<file path="config.mk">
export PLATFORM = ihp-sg13g2
export DESIGN_NAME = axi_lite_master_if
export DESIGN_NICKNAME = d
export VERILOG_FILES = /design/src/rtl/axi_lite_master_if.sv
export SDC_FILE = /design/constraint.sdc
export NUM_CORES = 1
export LEC_CHECK = 0
export BUFFER_PORTS_ARGS = -buffer_cell sg13g2_buf_2
export CAP_MARGIN = 15
export CORE_MARGIN = 25
export CORE_UTILIZATION = 45
export CTS_CLUSTER_DIAMETER = 120
export DETAILED_ROUTE_END_ITERATION = 8
export GPL_TIMING_DRIVEN = 0
export PLACE_DENSITY = 0.82
export REMOVE_ABC_BUFFERS = 1
export SETUP_SLACK_MARGIN = 0.02
export SLEW_MARGIN = 0
export SYNTH_ARGS = -nofsm -noshare
export SYNTH_HDL_FRONTEND = slang
export SYNTH_SLANG_ARGS = --single-unit
</file>
<file path="constraint.sdc">
create_clock -name ACLK -period 1.4 [get_ports ACLK]
set_input_delay 0 -clock ACLK [delete_from_list [all_inputs] [get_ports ACLK]]
set_output_delay 0 -clock ACLK [all_outputs]
set_load 0.01 [all_outputs]
</file>
<file path="src/rtl/axi_lite_master_if.sv">
// Single-outstanding AXI4-Lite master: turns one core request into an AW/W/B or AR/R
// transaction and returns a one-cycle completion pulse, with a response-wait timeout.
module axi_lite_master_if #(
  parameter int unsigned ADDR_W  = 64,
  parameter int unsigned DATA_W  = 64,
  parameter int unsigned TIMEOUT = 255
) (
  input  logic              ACLK,
  input  logic              ARESETn,
  // core request / response
  input  logic              ReqValid,
  output logic              ReqReady,
  input  logic              ReqWrite,
  input  logic [ADDR_W-1:0] ReqAddr,
  input  logic [DATA_W-1:0] ReqWData,
  input  logic [3:0]        ReqStrb,
  output logic              RspValid,
  output logic [DATA_W-1:0] RspRData,
  output logic [2:0]        RspResp,
  output logic              RspTimeout,
  // AXI-Lite master channels
  output logic              AWVALID,
  output logic [ADDR_W-1:0] AWADDR,
  output logic [2:0]        AWPROT,
  input  logic              AWREADY,
  output logic              WVALID,
  output logic [DATA_W-1:0] WDATA,
  output logic [3:0]        WSTRB,
  input  logic              WREADY,
  input  logic              BVALID,
  input  logic [2:0]        BRESP,
  output logic              BREADY,
  output logic              ARVALID,
  output logic [ADDR_W-1:0] ARADDR,
  output logic [2:0]        ARPROT,
  input  logic              ARREADY,
  input  logic              RVALID,
  input  logic [DATA_W-1:0] RDATA,
  input  logic [2:0]        RRESP,
  output logic              RREADY
);

  typedef enum logic [2:0] {StIdle, StWrReq, StWrResp, StRdReq, StRdData, StDone} state_e;

  localparam logic [7:0] TimeoutCnt = 8'(TIMEOUT);

  state_e              state_q, state_d;
  logic [ADDR_W-1:0]   addr_q, addr_d;
  logic [DATA_W-1:0]   wdata_q, wdata_d;
  logic [3:0]          strb_q, strb_d;
  logic                aw_done_q, aw_done_d;
  logic                w_done_q, w_done_d;
  logic [7:0]          wait_q, wait_d;
  logic [DATA_W-1:0]   rdata_q, rdata_d;
  logic [2:0]          resp_q, resp_d;
  logic                tmo_q, tmo_d;

  always_ff @(posedge ACLK) begin
    if (!ARESETn) begin
      state_q <= StIdle;
    end else begin
      state_q <= state_d;
    end
  end

  always_ff @(posedge ACLK) begin
    if (!ARESETn) begin
      addr_q    <= '0;
      wdata_q   <= '0;
      strb_q    <= '0;
      aw_done_q <= 1'b0;
      w_done_q  <= 1'b0;
      wait_q    <= '0;
      rdata_q   <= '0;
      resp_q    <= '0;
      tmo_q     <= 1'b0;
    end else begin
      addr_q    <= addr_d;
      wdata_q   <= wdata_d;
      strb_q    <= strb_d;
      aw_done_q <= aw_done_d;
      w_done_q  <= w_done_d;
      wait_q    <= wait_d;
      rdata_q   <= rdata_d;
      resp_q    <= resp_d;
      tmo_q     <= tmo_d;
    end
  end

  always_comb begin
    state_d   = state_q;
    addr_d    = addr_q;
    wdata_d   = wdata_q;
    strb_d    = strb_q;
    aw_done_d = aw_done_q;
    w_done_d  = w_done_q;
    wait_d    = wait_q;
    rdata_d   = rdata_q;
    resp_d    = resp_q;
    tmo_d     = tmo_q;
    case (state_q)
      StIdle: begin
        if (ReqValid) begin
          addr_d    = ReqAddr;
          wdata_d   = ReqWData;
          strb_d    = ReqStrb;
          aw_done_d = 1'b0;
          w_done_d  = 1'b0;
          tmo_d     = 1'b0;
          state_d   = ReqWrite ? StWrReq : StRdReq;
        end
      end
      StWrReq: begin
        if (AWVALID && AWREADY) aw_done_d = 1'b1;
        if (WVALID && WREADY)   w_done_d  = 1'b1;
        if ((aw_done_q || AWREADY) && (w_done_q || WREADY)) begin
          wait_d  = '0;
          state_d = StWrResp;
        end
      end
      StWrResp: begin
        // A response landing on the timeout cycle still counts as a normal completion.
        if (BVALID) begin
          resp_d  = BRESP;
          rdata_d = '0;
          state_d = StDone;
        end else if ((wait_q + 8'd1) == TimeoutCnt) begin
          tmo_d   = 1'b1;
          resp_d  = 3'b111;
          rdata_d = '0;
          state_d = StDone;
        end else begin
          wait_d = wait_q + 8'd1;
        end
      end
      StRdReq: begin
        if (ARREADY) begin
          wait_d  = '0;
          state_d = StRdData;
        end
      end
      StRdData: begin
        if (RVALID) begin
          resp_d  = RRESP;
          rdata_d = RDATA;
          state_d = StDone;
        end else if ((wait_q + 8'd1) == TimeoutCnt) begin
          tmo_d   = 1'b1;
          resp_d  = 3'b111;
          rdata_d = '0;
          state_d = StDone;
        end else begin
          wait_d = wait_q + 8'd1;
        end
      end
      StDone:  state_d = StIdle;
      default: state_d = StIdle;
    endcase
  end

  always_comb begin
    ReqReady   = (state_q == StIdle);
    AWVALID    = (state_q == StWrReq) && !aw_done_q;
    WVALID     = (state_q == StWrReq) && !w_done_q;
    BREADY     = (state_q == StWrResp);
    ARVALID    = (state_q == StRdReq);
    RREADY     = (state_q == StRdData);
    AWADDR     = AWVALID ? addr_q : '0;
    WDATA      = WVALID ? wdata_q : '0;
    WSTRB      = WVALID ? strb_q : '0;
    ARADDR     = ARVALID ? addr_q : '0;
    AWPROT     = 3'b000;
    ARPROT     = 3'b000;
    RspValid   = (state_q == StDone);
    RspRData   = RspValid ? rdata_q : '0;
    RspResp    = RspValid ? resp_q : '0;
    RspTimeout = RspValid && tmo_q;
  end

endmodule
</file>
Word level (Yosys, flattened, before mapping)
Index checks and enable logic that the tools add are counted.
Storage, ports and cells
  register bits: 213
  input bits: 211
  output and inout bits: 277
  word-level logic and storage cells: 82
Cells by class
  $add $sub $neg: 1
  equality and inequality tests: 13
  mux-type cells: 37
  reduce and logical (&&, ||, !) cells: 21
Operator list (number)
  2-to-1 mux 64 bit: 7
  one-hot mux 64 bit (2 select lines): 1
  2-to-1 mux 8 bit: 5
  one-hot mux 8 bit (4 select lines): 1
  2-to-1 mux 3 bit: 10
  one-hot mux 3 bit (5 select lines): 1
  != test 2 bit (second input constant): 6
  AND reduction 3 bit: 3
  adder 8 x 1 -> 8 bit (second input constant): 1
  equality test 8 bit (second input constant): 1
  equality test 3 x 2 -> 1 bit (second input constant): 2
  equality test 3 bit (second input constant): 2
  logical AND 1 bit: 6
  2-to-1 mux 1 bit: 6
  one-hot mux 3 bit (2 select lines): 1
  AND reduction 5 bit: 1
  2-to-1 mux 4 bit: 1
  one-hot mux 1 bit (2 select lines): 2
  AND reduction 4 bit: 1
  nonzero test 2 bit: 2
  nonzero test 4 bit: 1
  equality test 3 x 1 -> 1 bit (second input constant): 1
  zero test 3 bit: 1
  one-hot mux 1 bit (3 select lines): 1
  other kinds (6): 8

Depth between registers and ports, before layout
Gate-level depths: netlist (run 1).
  depth in word-level cells: 5
  mapped depth: 9
  gate-level depth less buffers: 6

Least setup slack after synthesis (run 1)
Ideal clock, no wire load.
  path type: flip-flop to flip-flop
  start point: register state_q[1]
  end point: register addr_q[59]
  library setup time: 0.117 ns
  arrival: 1.006 ns
  data required time: 1.283 ns
  path slack: 0.277 ns
  stages on the path, launching flop included: 9
  buffers on the path: 4
  period minus slack after synthesis: 1.123 ns
  path through: dfrbpq_1 -> buf_8 -> nor3_1 -> nand2_1 -> buf_4 -> buf_8 -> buf_8 -> mux2_1 -> and2_1
On the way
  longest elaborated chain between the ends: 2
Ends and longest elaborated chain
  start, declared: RTL line 47  | state_e state_q, state_d;
  start signal, assigned: RTL line 60  | state_q <= StIdle;
  start signal, assigned: RTL line 62  | state_q <= state_d;
  zero test 3 bit
  via ReqReady: RTL line 12  | output logic ReqReady,
  AND reduction 2 bit (no source line)
  end signal, assigned: RTL line 78  | addr_q <= addr_d;
  end, declared: RTL line 48  | logic [ADDR_W-1:0] addr_q, addr_d;
The timed path passes the listed nets, and every way through them passes these cells.
A chain may end at the register's enable or synchronous reset.

Final worst setup path (run 1)
  start point: register state_q[2]
  end point: output port ARADDR[25]
On the way
  longest elaborated chain between the ends: 2
Ends and longest elaborated chain
  equality test 3 x 2 -> 1 bit: RTL line 166  | ARVALID = (state_q == StRdReq);
  2-to-1 mux 64 bit: RTL line 171  | ARADDR = ARVALID ? addr_q : '0;
  end, declared: RTL line 34  | output logic [ADDR_W-1:0] ARADDR,
Every way passes these cells.

==> metrics, run 1 <==
number of CTS-inserted buffers=32; failing checks=setup timing; # port buffers=roughly 480; setup TNS=-6.20 ns; CTS tree=built; hold violation count in the final report=0; number of antenna violations at the first check in global routing=0; FP Rows=57; Initial DRC Count=1,528; share of cells above drive strength 1=just over 30%; Remaining Overflow, GRT=0; DR WL/cell=39.1 um; ys flop type=dfrbpq_1; vias in the first global route=13,500; area grow syn2layout=65.8%; WL final=a little over 90 mm; Max Fclk=0.671 GHz; worst path required time=1.40 ns; GPL Wtd Cong=0.626; first-pass GRT wire length=roughly 120 mm; Final Worst Setup Slack=-0.0914 ns; CTS clk-pin slew, worst paths=0.03 ns; Yosys cell types=33; TAP cells=0; final layout net count=2,529; total power=22.8 mW; Initial Util=45.6%; Slew Viols, Final=0; drt drc=0; Max-Cap Viols=0; status=complete, but fails checks; Worst Path Arrival=1.49 ns; max-fanout violation count=0; Pleak=~1200 nW; Vias per Instance=6.21; IO Pins=488; Clock Sinks=~210; clk_skew=0.0118 ns; post-synth top area share=48.9%; pin count of the biggest net entering global routing=9; post-DP HPWL=52.5 mm; CTS Buffer Depth=3; WS Path Type=reg -> out; die area=71,700 um2; sequential fraction of the synthesis area=48.9%; worst-path fanout max=7; PwrDens=644 nW/um2; hold crit path type=in -> reg; type of origin of the critical path=flip-flop; Mapped Area=21,300 um2; Synth area leader=dfrbpq_1; die width=268 um; Yosys Warn Count=1; RSZ-0062 raised after global routing=yes; Routed Antenna Nets=0; DRT Pass-1 Iters=6; syn_area_per_cell=~17 um2; Slew HR=88.0%; clock root buffer=buf_8; die span in y=268 um; Filler Cell Count=~1,600; VDD IR max=15.2 mV; GRT Util Overall=between 10% and 20%; top-count cell post-synth=and2_1; Core ar.=46,700 um2; top post-synthesis cells by area=dfrbpq_1 49%, and2_1 20%, mux2_1 11%; Final min period=~1.5 ns; Least-Margin Pin Slew=0.302 ns; Worst-Skew Late Latency=between 0.3 and 0.4 ns; hold_ws=around 0.0067 ns; Seq cells post-synth=213; via count=14,400; htree depth=2; Ant. Diodes=0; final setup vio count=138; synthesized instance count=1,252; Tcrit/Tclk final=107%; crit end category=primary output; Commonest cells post-synth=463 x and2_1, 213 x dfrbpq_1, 132 x mux2_1, 79 x nor2_1, 77 x o21ai_1
logic make-up (layout without fill, tap and decap cells):
kind of cell | after synthesis | after routing | synth area share [%]
other cells | 2 | 219 | 0.0681
mux | 132 | 132 | 11.2
buf+inv | 123 | 972 | 6.53
compound gates | 168 | 168 | 7.43
simple gates | 614 | 614 | 25.8
flops | 213 | 213 | 48.9
state kept, by name, indices dropped and copies added, names as in the netlist:
name and count:
tmo_q 1, w_done_q 1, resp_q 3, wait_q 8, wdata_q 64, aw_done_q 1
strb_q 4, state_q 3, rdata_q 64, addr_q 64
report_power, final:
group | switching [mW] | internal (mW)
clock network | 1.94 | 3.20
registers | 0.425 | 9.28
logic | 3.29 | 4.64
metrics by stage:
step	worst slack, ns	instances	instance area (um2)	util [%]
after floorplan	-2.61	1360	21600	-
after global placement	-4.44	1841	25900	55.5
after detailed placement	-0.522	1996	27100	57.9
after CTS	-0.0320	2284	33500	71.7
after global routing	-0.190	2318	35400	75.6
final	-0.0914	2318	35400	75.6
layout by cell type (no fill, tap or decap), types with 3 or more instances in the layout:
master	n
buf_2	491
and2_1	449
tiehi	213
dfrbpq_1	206
dlygate4sd3_1	202
mux2_1	132
buf_1	101
o21ai_1	77
buf_8	72
nor2_1	70
buf_16	66
a21oi_1	60
buf_4	26
a21oi_2	17
and2_2	14
inv_1	12
nand2_1	12
nand2b_1	9
nor2_2	9
nor3_1	8
nand3_1	7
dfrbpq_2	7
and3_1	6
a21o_1	6
tielo	6
a221oi_1	5
nor3_2	4
nor2b_2	3
nand2_2	3
nand3b_1	3
nor4_2	3
nand4_1	3
nor2b_1	3
a22oi_1	3
final cells by class:
| class | instances | area, um2 | share of cell area, % |
|---|---|---|---|
| clock buffer | 34 | 1410 | 3.99 |
| inverter | 14 | 90.7 | 0.257 |
| multi-input combinational | 914 | 9670 | 27.4 |
| sequential | 213 | 10400 | 29.5 |
| tie | 219 | 1590 | 4.50 |
| timing repair buffer | 924 | 12100 | 34.3 |
path summary, 6_finish.rpt:
check	to	from	cells after the start	slack (ns)
setup / recovery	ARADDR[25]	state_q[2]	11	-0.09
hold / removal	rdata_q[4]	RDATA[4]	4	0.007
setup reg to reg	rdata_q[58]	state_q[1]	10	-0.08
hold reg to reg	tmo_q	tmo_q	2	0.30
critical path: stages, from the launching register on:
cell	delay (ns)
dfrbpq_2	0.20
buf_8	0.08
nand3b_1	0.13
buf_1	0.11
inv_2	0.05
buf_8	0.08
buf_8	0.07
buf_8	0.08
buf_8	0.08
buf_2	0.10
and2_1	0.11
buf_2	0.10
routing by layer:
| metal | GRT usage [%] | share of wire (%) | routed length, um | vias to the layer above |
|---|---|---|---|---|
| Metal3 | 21.5 | 41 | 37400 | 1185 |
| Metal4 | 1.29 | 11 | 9860 | 25 |
| Metal2 | 36.3 | 48 | 43100 | 7007 |
| Metal5 | 0.133 | 0.28 | 253 | - |
| Metal1 | - | - | - | 6178 |
repair_timing:
| action | in CTS | in global routing |
|---|---|---|
| hold buffers | 202 | 0 |
| cloned | 0 | 0 |
| endpoints found under the setup margin | 467 | 399 |
| pin swaps | 10 | 36 |
| resized for setup | 221 | 186 |
| hold endpoints to repair | 200 | 0 |
| setup buffers | 59 | 44 |
Note: power is estimated with default switching activity, not from simulation.
==> run 2, diff against run 1 <==
--- a/config.mk
+++ b/config.mk
@@ -9,10 +9,11 @@
 export CAP_MARGIN = 15
 export CORE_MARGIN = 25
 export CORE_UTILIZATION = 45
+export CTS_BUF_LIST = sg13g2_buf_8
 export CTS_CLUSTER_DIAMETER = 120
 export DETAILED_ROUTE_END_ITERATION = 8
 export GPL_TIMING_DRIVEN = 0
-export PLACE_DENSITY = 0.82
+export PLACE_DENSITY = 0.8
 export REMOVE_ABC_BUFFERS = 1
 export SETUP_SLACK_MARGIN = 0.02
 export SLEW_MARGIN = 0
==> run 2 against run 1 <==
Net effect:
- the run still ends with setup timing unresolved
- final area fell by 1.0%
- worst setup slack improved by 0.023 ns
- critical path depth rose by 1
- sequential share of layout area rose by 0.30 points
- sequential power fell by 0.5%
- first-iteration DRC count fell by 16%
- final cell count fell by 1.0%
- critical endpoint is now rdata_q[15]
- largest cell class unchanged
==> metrics, run 2 (synthesis gave the netlist of run 1 again) <==
DR WL/cell=36.6 um (-6.3%); Max-Cap Viols=0 (unchanged); drt drc=0 (unchanged); worst path required time=1.54 ns (+0.14 ns); final layout net count=2,505 (-0.95%); htree depth=2 (unchanged); design area=35,000 um2 (-1.0%); pin count of the biggest net entering global routing=9 (unchanged); total power=21.0 mW (-8.0%); RSZ-0062 raised after global routing=yes; crit end category=flip-flop; DRT Pass-1 Iters=5 (-1); Metal2 Wirelength=40.3 mm (-6.5%); die width=268 um (unchanged); hold_ws=0.00472 ns (-0.00202 ns); Core ar.=46,700 um2 (unchanged); post-DP HPWL=51.7 mm (-1.5%); final core occ=74.9% (-0.76 points); commonest cells after routing, fill and taps aside=491 x buf_2, 442 x and2_1, 213 x tiehi; Least-Margin Pin Slew=0.269 ns (-0.0323 ns); Slew HR=89.3% (+1.3 points); hold crit path type=in -> reg; Final min period=1.47 ns (-0.0228 ns); VDD IR max=10.1 mV (-34%); CTS Buffer Depth=3 (unchanged); Tcrit/Tclk final=105% (-1.6 points); die area=71,700 um2 (unchanged); status=complete, but fails checks; GPL Wtd Cong=0.640 (+2.2%); Worst Path Arrival=1.61 ns (+0.12 ns); Remaining Overflow, GRT=0 (unchanged); worst-path fanout max=8 (+1); CTS clk-pin slew, worst paths=0.04 ns (about the same); WS Path Type=reg -> reg; share of cells above drive strength 1=33.9% (+3.0 points); area grow syn2layout=64.1%; Ant. Diodes=0 (unchanged); non-filler instance count after layout=2,294 (-1.0%); commonest non-fill, non-tap cell in the layout=buf_2; Place WS=-0.810 ns (-0.288 ns); Filler Cell Count=1,675 (+5.2%); WL Metal4=6.86 mm (-30%); Initial Util=45.6% (unchanged); WL final=84.0 mm (-7.3%); number of CTS-inserted buffers=32 (unchanged); IO Pins=488 (unchanged); Reg2Reg Setup Slack=-0.07 ns (about the same); clock root buffer=buf_8; hold violation count in the final report=0 (unchanged); Routed Antenna Nets=0 (unchanged); placed inst area=27,000 um2 (-0.16%); Vias per Instance=5.99 (-3.6%); GRT Util Overall=13.3% (-1.1 points); clk_skew=0.00743 ns (-0.00435 ns); failing checks=setup timing; Final Worst Setup Slack=-0.0687 ns (+0.0228 ns); setup TNS=-0.288 ns (+5.92 ns); FP Rows=57 (unchanged); vias in the first global route=13,100 (-3.1%); Worst-Skew Late Latency=0.28 ns (-0.03 ns); PwrDens=599 nW/um2 (-7.1%); top flop regs=addr_q (64), rdata_q (64), wdata_q (64); final setup vio count=22 (-84%); first-pass GRT wire length=109 mm (-6.5%); via count=13,700 (-4.6%); number of antenna violations at the first check in global routing=0 (unchanged); # port buffers=481 (unchanged); WL Metal3=36.8 mm (-1.7%); TAP cells=0 (unchanged); Clock Sinks=213 (unchanged); Initial DRC Count=1,282 (-16%); Slew Viols, Final=0 (unchanged); Pleak=1160 nW (+0.28%); Max Fclk=0.681 GHz (+1.6%); Placed Cells incl. Taps=1,990 (-0.30%); type of origin of the critical path=flip-flop; die span in y=268 um (unchanged); CTS tree=built; max-fanout violation count=0 (unchanged)
run 2: area by class of cell:
cell class / instances / area, um2 / area share, %
clock buffers: 34 / 802 / 2.29
inverters: 14 / 90.7 / 0.259
multi-input cells: 914 / 9900 / 28.3
flip-flops and latches: 213 / 10400 / 29.8
tie cells: 219 / 1590 / 4.54
repair buffers: 900 / 12200 / 34.8
run 2: repair_timing:
action	CTS	global route
hold buffers	180	1
pin swaps	17	57
setup buffers	59	50
setup endpoints to repair	467	338
hold endpoints to repair	179	1
gates resized for setup	240	246
run 2: final timing paths:
check | startpoint | to | cells past startpoint
max | state_q[2] | rdata_q[15] | 12
min | ReqAddr[51] | addr_q[51] | 3
max reg2reg | state_q[2] | rdata_q[15] | 12
min reg2reg | resp_q[2] | resp_q[2] | 2
run 2: power by group:
part	switching, mW	internal, mW	total, mW
combinational	3.11	4.71	7.82
sequential	0.395	9.26	9.66
clock	1.69	1.79	3.48
run 2: worst max-delay path: stages (launching register included):
cell	delay, ns
dfrbpq_1	0.19
buf_2	0.10
buf_2	0.09
nand2b_2	0.06
buf_2	0.10
nor3_2	0.11
buf_8	0.11
buf_1	0.08
buf_8	0.09
buf_8	0.08
and2_1	0.11
o21ai_1	0.11
a21oi_1	0.11
run 2: layer usage:
metal   part of all wire [%]  vias up  track usage, %
Metal1                     -     6138               -
Metal2                    48     6684            32.6
Metal3                    44      901            21.1
Metal4                   8.2       14           0.653
Metal5                 0.074        -               0
==> run 3, diff against run 2 <==
--- a/config.mk
+++ b/config.mk
@@ -12,10 +12,11 @@
 export CTS_BUF_LIST = sg13g2_buf_8
 export CTS_CLUSTER_DIAMETER = 120
 export DETAILED_ROUTE_END_ITERATION = 8
+export GPL_ROUTABILITY_DRIVEN = 1
 export GPL_TIMING_DRIVEN = 0
 export PLACE_DENSITY = 0.8
 export REMOVE_ABC_BUFFERS = 1
-export SETUP_SLACK_MARGIN = 0.02
+export SETUP_SLACK_MARGIN = 0.2
 export SLEW_MARGIN = 0
 export SYNTH_ARGS = -nofsm -noshare
 export SYNTH_HDL_FRONTEND = slang
==> constraint.sdc (replaced) <==
create_clock -name ACLK -period 1.4 [get_ports ACLK]
set_input_delay 0 -clock ACLK [delete_from_list [all_inputs] [get_ports ACLK]]
set_output_delay 0 -clock ACLK [all_outputs]
set_load 0.005 [all_outputs]
==> run 3 against run 2 <==
Net effect:
- the flow still finishes with violations (setup timing)
- register-to-register slack got worse by 0.24 ns
- fmax fell by 14%
- hold slack improved by 0.014 ns
- core utilization fell by 0.13 points
- first-iteration DRC count fell by 2.3%
- clock power fell by 1%
- routed wire length rose by 0.30%
- critical endpoint is now state_q[0]
- sequential cell count did not move
- power fell by 0.60%
- critical path depth rose by 6
- final cell count rose by 0.52%
- clock-buffer cell count did not move
==> metrics, run 3 (synthesis gave the netlist of run 1 again) <==
GPL Wtd Cong=0.640 (unchanged); Final Worst Setup Slack=-0.305 ns (-0.237 ns); TAP cells=0 (unchanged); most frequent CP cell=buf_1; WS Path Type=reg -> reg; WL final=84.3 mm (+0.30%); Initial DRC Count=1,252 (-2.3%); final layout net count=2,517 (+0.48%); Metal2 usage=34.3% (+1.7 points); placed inst area=27,000 um2 (unchanged); RSZ-0062 raised after global routing=yes; WL Metal3=36.7 mm (-0.30%); hold violation count in the final report=0 (unchanged); Tcrit/Tclk final=122% (+17 points); final setup vio count=248 (+1000%); Max-Cap Viols=0 (unchanged); CTS Buffer Depth=3 (unchanged); via count=13,800 (+0.31%); hold crit path type=in -> reg; IO Pins=488 (unchanged); type of origin of the critical path=flip-flop; total power=20.8 mW (-0.60%); Core ar.=46,700 um2 (unchanged); CTS tree=built; Final min period=1.71 ns (+0.237 ns); worst path required time=1.55 ns (about the same); Initial Util=45.6% (unchanged); number of antenna violations at the first check in global routing=0 (unchanged); Place WS=-0.802 ns (+0.00790 ns); pin count of the biggest net entering global routing=9 (unchanged); max-fanout violation count=0 (unchanged); Metal2 Wirelength=40.2 mm (-0.32%); Least-Margin Pin Slew=0.248 ns (-0.0217 ns); die span in y=268 um (unchanged); Max Fclk=0.586 GHz (-14%); PwrDens=596 nW/um2 (-0.43%); VDD IR max=10.2 mV (+1.0%); worst path bufs/invs=14 (+7); top flop regs=addr_q (64), rdata_q (64), wdata_q (64); CTS clk-pin slew, worst paths=0.03 ns (about the same); delay-heaviest family, CP=buffers and inverters; Remaining Overflow, GRT=0 (unchanged); area grow syn2layout=63.8%; FP Rows=57 (unchanged); number of CTS-inserted buffers=32 (unchanged); clock root buffer=buf_8; final core occ=74.7% (-0.13 points); share of cells above drive strength 1=31.6% (-2.3 points); GR Util Metal3=21.7% (+0.59 points); routing usage on Metal4=0.980% (+0.33 points); post-DP HPWL=51.7 mm (unchanged); crit end category=flip-flop; Slew Viols, Final=0 (unchanged); GRT Util Overall=13.9% (+0.63 points); GR peak layer=Metal2; vias in the first global route=13,400 (+2.7%); DRT Pass-1 Iters=5 (unchanged); commonest non-fill, non-tap cell in the layout=buf_2; commonest cells after routing, fill and taps aside=490 x buf_2, 454 x and2_1, 213 x tiehi; Worst-Skew Late Latency=0.28 ns (about the same); die area=71,700 um2 (unchanged); htree depth=2 (unchanged); # port buffers=481 (unchanged); WL Metal4=7.22 mm (+5.3%); DR WL/cell=36.5 um (-0.23%); design area=34,900 um2 (-0.17%); slowest CP cell=dfrbpq_2; Routed Antenna Nets=0 (unchanged); worst-path fanout max=2 (-6); Slew HR=90.1% (+0.87 points); failing checks=setup timing; first-pass GRT wire length=114 mm (+4.4%); drt drc=0 (unchanged); Clock Sinks=213 (unchanged); status=complete, but fails checks; Ant. Diodes=0 (unchanged); Pleak=1170 nW (+0.41%); clk_skew=0.00947 ns (+0.00204 ns); Worst Path Arrival=1.86 ns (+0.25 ns); die width=268 um (unchanged); CP Cell Sequence=buf_8, nand3b_1, buf_1, buf_1, buf_1, buf_1, buf_1, buf_1, buf_1, buf_2, buf_2, buf_1, buf_1, buf_1, buf_2, o21ai_1, nor4_1, a21o_1; Vias per Instance=5.98 (-0.21%); slowest stage delay, CP=0.19 ns (about the same)
## run 3: cell count changes in the layout (fill, tap and decap cells not counted), moves of 12 or more
cell and change:
a21oi_2 -29, and2_2 -12, nor2_1 +16, a21oi_1 +29, nor2_2 -16, and2_1 +12
## run 3: final timing paths
| kind | from | endpoint | slack, ns | cells after the start |
|---|---|---|---|---|
| min | ReqAddr[14] | addr_q[14] | 0.02 | 3 |
| max reg2reg | state_q[2] | state_q[0] | -0.31 | 18 |
| max | state_q[2] | state_q[0] | -0.31 | 18 |
| min reg2reg | resp_q[2] | resp_q[2] | 0.32 | 2 |
## run 3: tightest hold or removal path: cells and delay by family
kind / cells / cell delay, ns
muxes: 1 / 0.12
and+or+nand+nor: 1 / 0.08
buffers and inverters: 1 / 0.06
## run 3: power by group
part           switching, mW  internal (mW)
Clock                   1.65           1.79
Combinational           3.04           4.69
Sequential             0.396           9.26
Total                   5.08           15.7
## run 3: stage by stage
stage	std cells	setup TNS, ns	hold slack [ns]
6_report	2306	-30.91	0.0189
5_1_grt	2306	-52.98	0.00672
4_1_cts	2279	-4.33	0.000247
3_5_place_dp	1990	-136.70	0.225
3_3_place_gp	1841	-1057.60	0.213
2_1_floorplan	1360	-519.81	0.0820
## run 3: final cells by class
| cell class | instances | area (um2) |
|---|---|---|
| inverter | 14 | 83.5 |
| sequential | 213 | 10400 |
| multi-input combinational | 914 | 9660 |
| clock buffer | 34 | 802 |
| fill | 1672 | 11800 |
| timing repair buffer | 912 | 12400 |
| tie | 219 | 1590 |
## run 3: layer usage
| metal | vias to the layer above | share of wire (%) |
|---|---|---|
| Metal1 | 6162 | - |
| Metal2 | 6703 | 48 |
| Metal3 | 891 | 44 |
| Metal4 | 24 | 8.6 |
| Metal5 | - | 0.22 |
## run 3: what timing repair did
action                                 CTS  global route
resized for setup                      340           116
endpoints found under the hold margin  179             0
setup buffers                           75            27
setup endpoints to repair              480           474
hold buffers                           180             0
gates cloned                             0             0
pin swaps                               62            21
